`src/rtl/mips_pkg.sv`:
```
// Shared encodings for the multicycle MIPS control path: opcodes, FSM states,
// ALU op codes and datapath mux selects.
package mips_pkg;

    localparam logic [5:0] OP_RTYPE = 6'b000000;
    localparam logic [5:0] OP_LW    = 6'b100011;
    localparam logic [5:0] OP_SW    = 6'b101011;
    localparam logic [5:0] OP_BEQ   = 6'b000100;
    localparam logic [5:0] OP_ADDI  = 6'b001000;
    localparam logic [5:0] OP_J     = 6'b000010;

    typedef enum logic [3:0] {
        S_FETCH   = 4'd0,
        S_DECODE  = 4'd1,
        S_MEMADR  = 4'd2,
        S_MEMRD   = 4'd3,
        S_MEMWB   = 4'd4,
        S_MEMWR   = 4'd5,
        S_RTYPEEX = 4'd6,
        S_RTYPEWB = 4'd7,
        S_BEQEX   = 4'd8,
        S_ADDIEX  = 4'd9,
        S_ADDIWB  = 4'd10,
        S_JEX     = 4'd11
    } state_e;

    // Consumed by the ALU control decoder as well.
    localparam logic [1:0] ALUOP_ADD   = 2'b00;
    localparam logic [1:0] ALUOP_SUB   = 2'b01;
    localparam logic [1:0] ALUOP_FUNCT = 2'b10;

    localparam logic [1:0] SRCB_REG    = 2'b00;
    localparam logic [1:0] SRCB_FOUR   = 2'b01;
    localparam logic [1:0] SRCB_IMM    = 2'b10;
    localparam logic [1:0] SRCB_IMMSH2 = 2'b11;

    localparam logic [1:0] PCSRC_ALU    = 2'b00;
    localparam logic [1:0] PCSRC_ALUOUT = 2'b01;
    localparam logic [1:0] PCSRC_JUMP   = 2'b10;

endpackage

```
`src/rtl/multicycle_control_if.sv`:
```
// Controller <-> datapath/memory bundle: opcode and memory handshake in,
// mux selects, write enables and ALU op out.
interface multicycle_control_if;

    logic [5:0] opcode;
    logic       mem_ready;
    logic       pc_write;
    logic       pc_write_cond;
    logic       iord;
    logic       mem_read;
    logic       mem_write;
    logic       ir_write;
    logic       mem_to_reg;
    logic       reg_dst;
    logic       reg_write;
    logic       alu_src_a;
    logic [1:0] alu_src_b;
    logic [1:0] pc_src;
    logic [1:0] alu_op;
    logic       illegal_op;

    modport master (
        input  opcode, mem_ready,
        output pc_write, pc_write_cond, iord, mem_read, mem_write, ir_write,
               mem_to_reg, reg_dst, reg_write, alu_src_a, alu_src_b, pc_src,
               alu_op, illegal_op
    );

    modport slave (
        output opcode, mem_ready,
        input  pc_write, pc_write_cond, iord, mem_read, mem_write, ir_write,
               mem_to_reg, reg_dst, reg_write, alu_src_a, alu_src_b, pc_src,
               alu_op, illegal_op
    );

endinterface

```
`src/rtl/multicycle_control.sv`:
```
// Purpose: main sequencing FSM of the multicycle MIPS datapath.
// Latency: Moore outputs from current state; FETCH IR/PC loads follow mem_ready in the same cycle.
// Backpressure: FETCH, MEMRD, MEMWR hold with the memory request high until mem_ready.
module multicycle_control
    import mips_pkg::*;
(
    input  logic                        clk,
    input  logic                        rst_n,
    multicycle_control_if.master        bus,
    output logic [3:0]                  state_o
);

    state_e state_q, state_d;
    // MEMADR must pick lw/sw without looking at the opcode again.
    logic   is_sw_q, is_sw_d;

    always_ff @(posedge clk or negedge rst_n) begin
        if (!rst_n) begin
            state_q <= S_FETCH;
            is_sw_q <= 1'b0;
        end else begin
            state_q <= state_d;
            is_sw_q <= is_sw_d;
        end
    end

    always_comb begin
        state_d           = S_FETCH;
        is_sw_d           = is_sw_q;
        bus.pc_write      = 1'b0;
        bus.pc_write_cond = 1'b0;
        bus.iord          = 1'b0;
        bus.mem_read      = 1'b0;
        bus.mem_write     = 1'b0;
        bus.ir_write      = 1'b0;
        bus.mem_to_reg    = 1'b0;
        bus.reg_dst       = 1'b0;
        bus.reg_write     = 1'b0;
        bus.alu_src_a     = 1'b0;
        bus.alu_src_b     = SRCB_REG;
        bus.pc_src        = PCSRC_ALU;
        bus.alu_op        = ALUOP_ADD;
        bus.illegal_op    = 1'b0;

        case (state_q)
            S_FETCH: begin
                bus.mem_read  = 1'b1;
                bus.alu_src_b = SRCB_FOUR;
                bus.alu_op    = ALUOP_ADD;
                bus.pc_src    = PCSRC_ALU;
                bus.ir_write  = bus.mem_ready;
                bus.pc_write  = bus.mem_ready;
                state_d       = bus.mem_ready ? S_DECODE : S_FETCH;
            end
            S_DECODE: begin
                bus.alu_src_b = SRCB_IMMSH2;
                bus.alu_op    = ALUOP_ADD;
                is_sw_d       = (bus.opcode == OP_SW);
                case (bus.opcode)
                    OP_LW, OP_SW: state_d = S_MEMADR;
                    OP_RTYPE:     state_d = S_RTYPEEX;
                    OP_BEQ:       state_d = S_BEQEX;
                    OP_ADDI:      state_d = S_ADDIEX;
                    OP_J:         state_d = S_JEX;
                    default:      bus.illegal_op = 1'b1;
                endcase
            end
            S_MEMADR: begin
                bus.alu_src_a = 1'b1;
                bus.alu_src_b = SRCB_IMM;
                state_d       = is_sw_q ? S_MEMWR : S_MEMRD;
            end
            S_MEMRD: begin
                bus.mem_read = 1'b1;
                bus.iord     = 1'b1;
                state_d      = bus.mem_ready ? S_MEMWB : S_MEMRD;
            end
            S_MEMWB: begin
                bus.reg_write  = 1'b1;
                bus.mem_to_reg = 1'b1;
            end
            S_MEMWR: begin
                bus.mem_write = 1'b1;
                bus.iord      = 1'b1;
                state_d       = bus.mem_ready ? S_FETCH : S_MEMWR;
            end
            S_RTYPEEX: begin
                bus.alu_src_a = 1'b1;
                bus.alu_src_b = SRCB_REG;
                bus.alu_op    = ALUOP_FUNCT;
                state_d       = S_RTYPEWB;
            end
            S_RTYPEWB: begin
                bus.reg_write = 1'b1;
                bus.reg_dst   = 1'b1;
            end
            S_BEQEX: begin
                bus.alu_src_a     = 1'b1;
                bus.alu_src_b     = SRCB_REG;
                bus.alu_op        = ALUOP_SUB;
                bus.pc_src        = PCSRC_ALUOUT;
                bus.pc_write_cond = 1'b1;
            end
            S_ADDIEX: begin
                bus.alu_src_a = 1'b1;
                bus.alu_src_b = SRCB_IMM;
                state_d       = S_ADDIWB;
            end
            S_ADDIWB: begin
                bus.reg_write = 1'b1;
            end
            S_JEX: begin
                bus.pc_write = 1'b1;
                bus.pc_src   = PCSRC_JUMP;
            end
            default: ;
        endcase

        // No write may escape while reset is held, even before the clock runs.
        if (!rst_n) begin
            bus.pc_write      = 1'b0;
            bus.pc_write_cond = 1'b0;
            bus.ir_write      = 1'b0;
            bus.reg_write     = 1'b0;
            bus.mem_write     = 1'b0;
            bus.illegal_op    = 1'b0;
        end
    end

    assign state_o = state_q;

endmodule

```
`src/flat_wrapper.sv`:
```
// flat-port wrapper written by rule: the top's interface ports become plain ports
module multicycle_control_flat import mips_pkg::*;
  (clk, rst_n, state_o, bus_opcode, bus_mem_ready, bus_pc_write, bus_pc_write_cond, bus_iord, bus_mem_read, bus_mem_write, bus_ir_write, bus_mem_to_reg, bus_reg_dst, bus_reg_write, bus_alu_src_a, bus_alu_src_b, bus_pc_src, bus_alu_op, bus_illegal_op);
  multicycle_control_if bus_i ();
  input  logic clk;
  input  logic rst_n;
  output logic [3:0] state_o;
  input wire logic [$bits(bus_i.opcode)-1:0] bus_opcode;
  input wire logic [$bits(bus_i.mem_ready)-1:0] bus_mem_ready;
  output wire logic [$bits(bus_i.pc_write)-1:0] bus_pc_write;
  output wire logic [$bits(bus_i.pc_write_cond)-1:0] bus_pc_write_cond;
  output wire logic [$bits(bus_i.iord)-1:0] bus_iord;
  output wire logic [$bits(bus_i.mem_read)-1:0] bus_mem_read;
  output wire logic [$bits(bus_i.mem_write)-1:0] bus_mem_write;
  output wire logic [$bits(bus_i.ir_write)-1:0] bus_ir_write;
  output wire logic [$bits(bus_i.mem_to_reg)-1:0] bus_mem_to_reg;
  output wire logic [$bits(bus_i.reg_dst)-1:0] bus_reg_dst;
  output wire logic [$bits(bus_i.reg_write)-1:0] bus_reg_write;
  output wire logic [$bits(bus_i.alu_src_a)-1:0] bus_alu_src_a;
  output wire logic [$bits(bus_i.alu_src_b)-1:0] bus_alu_src_b;
  output wire logic [$bits(bus_i.pc_src)-1:0] bus_pc_src;
  output wire logic [$bits(bus_i.alu_op)-1:0] bus_alu_op;
  output wire logic [$bits(bus_i.illegal_op)-1:0] bus_illegal_op;
  assign bus_i.opcode = bus_opcode;
  assign bus_i.mem_ready = bus_mem_ready;
  assign bus_pc_write = bus_i.pc_write;
  assign bus_pc_write_cond = bus_i.pc_write_cond;
  assign bus_iord = bus_i.iord;
  assign bus_mem_read = bus_i.mem_read;
  assign bus_mem_write = bus_i.mem_write;
  assign bus_ir_write = bus_i.ir_write;
  assign bus_mem_to_reg = bus_i.mem_to_reg;
  assign bus_reg_dst = bus_i.reg_dst;
  assign bus_reg_write = bus_i.reg_write;
  assign bus_alu_src_a = bus_i.alu_src_a;
  assign bus_alu_src_b = bus_i.alu_src_b;
  assign bus_pc_src = bus_i.pc_src;
  assign bus_alu_op = bus_i.alu_op;
  assign bus_illegal_op = bus_i.illegal_op;
  multicycle_control u_core (.clk(clk), .rst_n(rst_n), .bus(bus_i), .state_o(state_o));
endmodule
```
`config.mk`:
```
export PLATFORM = asap7
export DESIGN_NAME = multicycle_control_flat
export DESIGN_NICKNAME = d
export VERILOG_FILES = /design/src/rtl/mips_pkg.sv /design/src/rtl/multicycle_control_if.sv /design/src/rtl/multicycle_control.sv /design/src/flat_wrapper.sv
export SDC_FILE = /design/constraint.sdc
export NUM_CORES = 1
export LEC_CHECK = 0
export ABC_AREA = 1
export ABC_CLOCK_PERIOD_IN_PS = 202
export BUFFER_PORTS_ARGS = -buffer_cell BUFx3_ASAP7_75t_R
export CORE_MARGIN = 1.2
export CORE_UTILIZATION = 47
export CORNER = BC
export CTS_CLUSTER_SIZE = 40
export DETAILED_ROUTE_END_ITERATION = 10
export GPL_ROUTABILITY_DRIVEN = 0
export MAX_ROUTING_LAYER = M5
export PLACE_DENSITY = 0.77
export SLEW_MARGIN = 5
export SYNTH_ARGS = -nofsm -noshare
export SYNTH_HDL_FRONTEND = slang
export SYNTH_SLANG_ARGS = --single-unit
```
`constraint.sdc`:
```
# times in ps, capacitances in fF
create_clock -name clk -period 202 [get_ports clk]
set_clock_uncertainty 15 [all_clocks]
set_input_delay 10.1 -clock clk [delete_from_list [all_inputs] [get_ports clk]]
set_output_delay 10.1 -clock clk [all_outputs]
set_load 1 [all_outputs]
```
==> qor.yml <==
status: "complete, but fails checks"
violations: "negative hold slack"
min_path_type: "input port to flip-flop"
die_h_um: 7.11
grt_pass1_vias: 910
critPathMaxFanout: 6
m2_length_um: 85
worst_slack_ps: 3.37
die-area_um2: 50.5
cts_buffers: 3
period_minus_slack_ps: 199
first_pass_iters: 2
syn_area_um2: 10.4
fmax_ghz: 5.03
max_slew_margin: 0.831
port_buffers: 29
fill_cells: 122
vias: 892
min_period_over_period: 0.983
rows: 16
fin_util: 0.749
synth_area_leader_cell: "DFFASRHQNx1"
wl_m3_um: 122
timing.hold.ws_ps: -0.134
reg2reg_slack_ps: 29
clkSinkCount: 5
grt_max_degree: 7
rsz0062_at_grt: "yes"
via_per_inst: 5.04
synth.distinct_cells: 24
remaining_drc_errors: 0
ir_drop_uv: 5960
synthCells: 100
clkSlewWorstSetupHoldPaths_ps: 8
routed_wl_um: 237
clockBufferDepth: 2
reg2regPathDepth: 8
grtUsageTotal: 0.0791
fin_nets: 155
worstMarginPinSlew_ps: 54.2
hold_violations: 1
coreArea_um2: 20.1
synth_top_area_frac: 0.182
leakage_nw: 9.53
wl_per_cell_um: 1.34
yosysWarningCount: 1
die_w_um: 7.11
diodes: 0
setup_viol_count_final: 0
avgSynthCellArea_um2: 0.104
path_cells: "NAND3x1 -> INVx1 -> OA21x2 -> BUFx3"
clk_root_buffer_cell: "BUFx2"
critPathSlowestCell: "DFFASRHQNx1"
htreeDepth: 1
dp_hpwl_um: 199
hold_depth: 4
drive_above_1_share: 0.414
overflow: 0
end_kind: "primary output"
cts_tree: "built"
maxCapViolCount: 0
ant_nets: 0
worstPathArrival_ps: 174
place_ws_ps: 27.4
synth-seq-area-share: 0.182
ios: 30
routed-wl-m4_um: 14
path_class: "flip-flop to primary output"
ys_ff_latch: 5
area_growth_pct: 44.4
required_ps: 177
drt-initial-drc-count: 10
cp-start-kind: "flip-flop"
grt_pass1_wl_um: 393
yosys-top-cells-area: "DFFASRHQNx1, NOR2x1, NAND2x1"
clock_latency_ps: 26
drv_slew: 0
slowest_delay_ps: 60
start_util: 0.519
powerDensity_nw_per_um2: 22500
[through the flow]
step           hold WS [ps]  TNS, ps  cell area, um2  instances  power [mW]
2_1_floorplan         -21.8        0            10.6        104       0.204
3_3_place_gp          -6.53        0            13.9        164       0.273
3_5_place_dp          -6.75        0            13.9        164       0.275
4_1_cts               0.312        0            14.8        175       0.328
5_1_grt                1.21    -4.36            15.0        177       0.353
6_report             -0.134        0            15.0        177       0.338
[timing repair]
| item | 4_1_cts | 5_1_grt |
|---|---|---|
| setup buffers | 1 | 2 |
| hold buffers | 6 | 0 |
| setup endpoints to repair | 1 | 5 |
| endpoints found under the hold margin | 7 | 0 |
| resized for setup | 0 | 0 |
[cell families after synthesis]
group,count (synthesis),share of synthesized area
AO/OA/AOI/OAI,16,0.175
buffers and inverters,20,0.112
flip-flops,5,0.182
other,1,0.00420
AND/OR/NAND/NOR,58,0.527
[critical path: cells and delay by family, from the launching register on]
family,cells,cell delay (ps)
simple gates,1,41
buf+inv,2,27
compound gates,1,19
flops,1,60
[power by group]
group | internal, mW | switching, mW | total (mW)
logic | 0.117 | 0.135 | 0.253
registers | 0.0392 | 0.00510 | 0.0443
clock network | 0.0259 | 0.0147 | 0.0406
[cell usage after synthesis]
cell         count
AND2x2           5
AND2x4           1
AND3x1           2
AO21x1           1
AOI21x1          8
BUFx2            1
BUFx6f           1
DFFASRHQNx1      5
INVx1           14
INVx2            1
INVx4            2
INVx5            1
NAND2x1         20
NAND2x2          2
NAND3x1          1
NOR2x1          21
NOR2x2           1
NOR3x1           1
OA21x2           1
OAI21x1          6
OR2x2            2
OR3x1            1
OR4x2            1
TIEHIx1          1
[path summary, 6_finish.rpt]
check,start,endpoint
max,u_core.state_o[3]$_DFF_PN0_,bus_alu_src_b[1]
min,bus_opcode[5],u_core.is_sw_q$_DFFE_PN0P_
max reg2reg,u_core.state_o[2]$_DFF_PN0_,u_core.state_o[1]$_DFF_PN0_
min reg2reg,u_core.is_sw_q$_DFFE_PN0P_,u_core.is_sw_q$_DFFE_PN0P_
max in group asynchronous,rst_n,u_core.is_sw_q$_DFFE_PN0P_
min in group asynchronous,rst_n,u_core.state_o[1]$_DFF_PN0_
[routing by layer]
metal,part of all wire,GRT usage
M4,0.059,0.0142
M6,0,-
M3,0.51,0.131
M2,0.36,0.117
M5,0.063,0.0308
M7,0,-
[area by class of cell]
| type | count | area [um2] | share of cell area |
|---|---|---|---|
| clock buffer | 4 | 0.292 | 0.0194 |
| inverter | 18 | 0.948 | 0.0630 |
| multi-input combinational | 74 | 7.30 | 0.486 |
| sequential | 5 | 1.90 | 0.126 |
| tap | 32 | 0.933 | 0.0621 |
| tie | 5 | 0.219 | 0.0145 |
| timing repair buffer | 39 | 3.44 | 0.229 |
[registers in the layout, summed over array words and instances, names as in the netlist]
| name | flops |
|---|---|
| u_core.is_sw_q | 1 |
| u_core.state_o | 4 |
[placed cells by master, fill, tap and decap left out, drive strengths merged]
cell,n
AND2,6
NOR3,1
AND3,2
BUF,43
INV,18
TIEHI,5
DFFASRHQN,5
OR4,1
OR2,2
AOI21,8
NAND3,1
NOR2,22
NAND2,22
OA21,1
AO21,1
OAI21,6
OR3,1
Power figures use the tool's default switching activity.
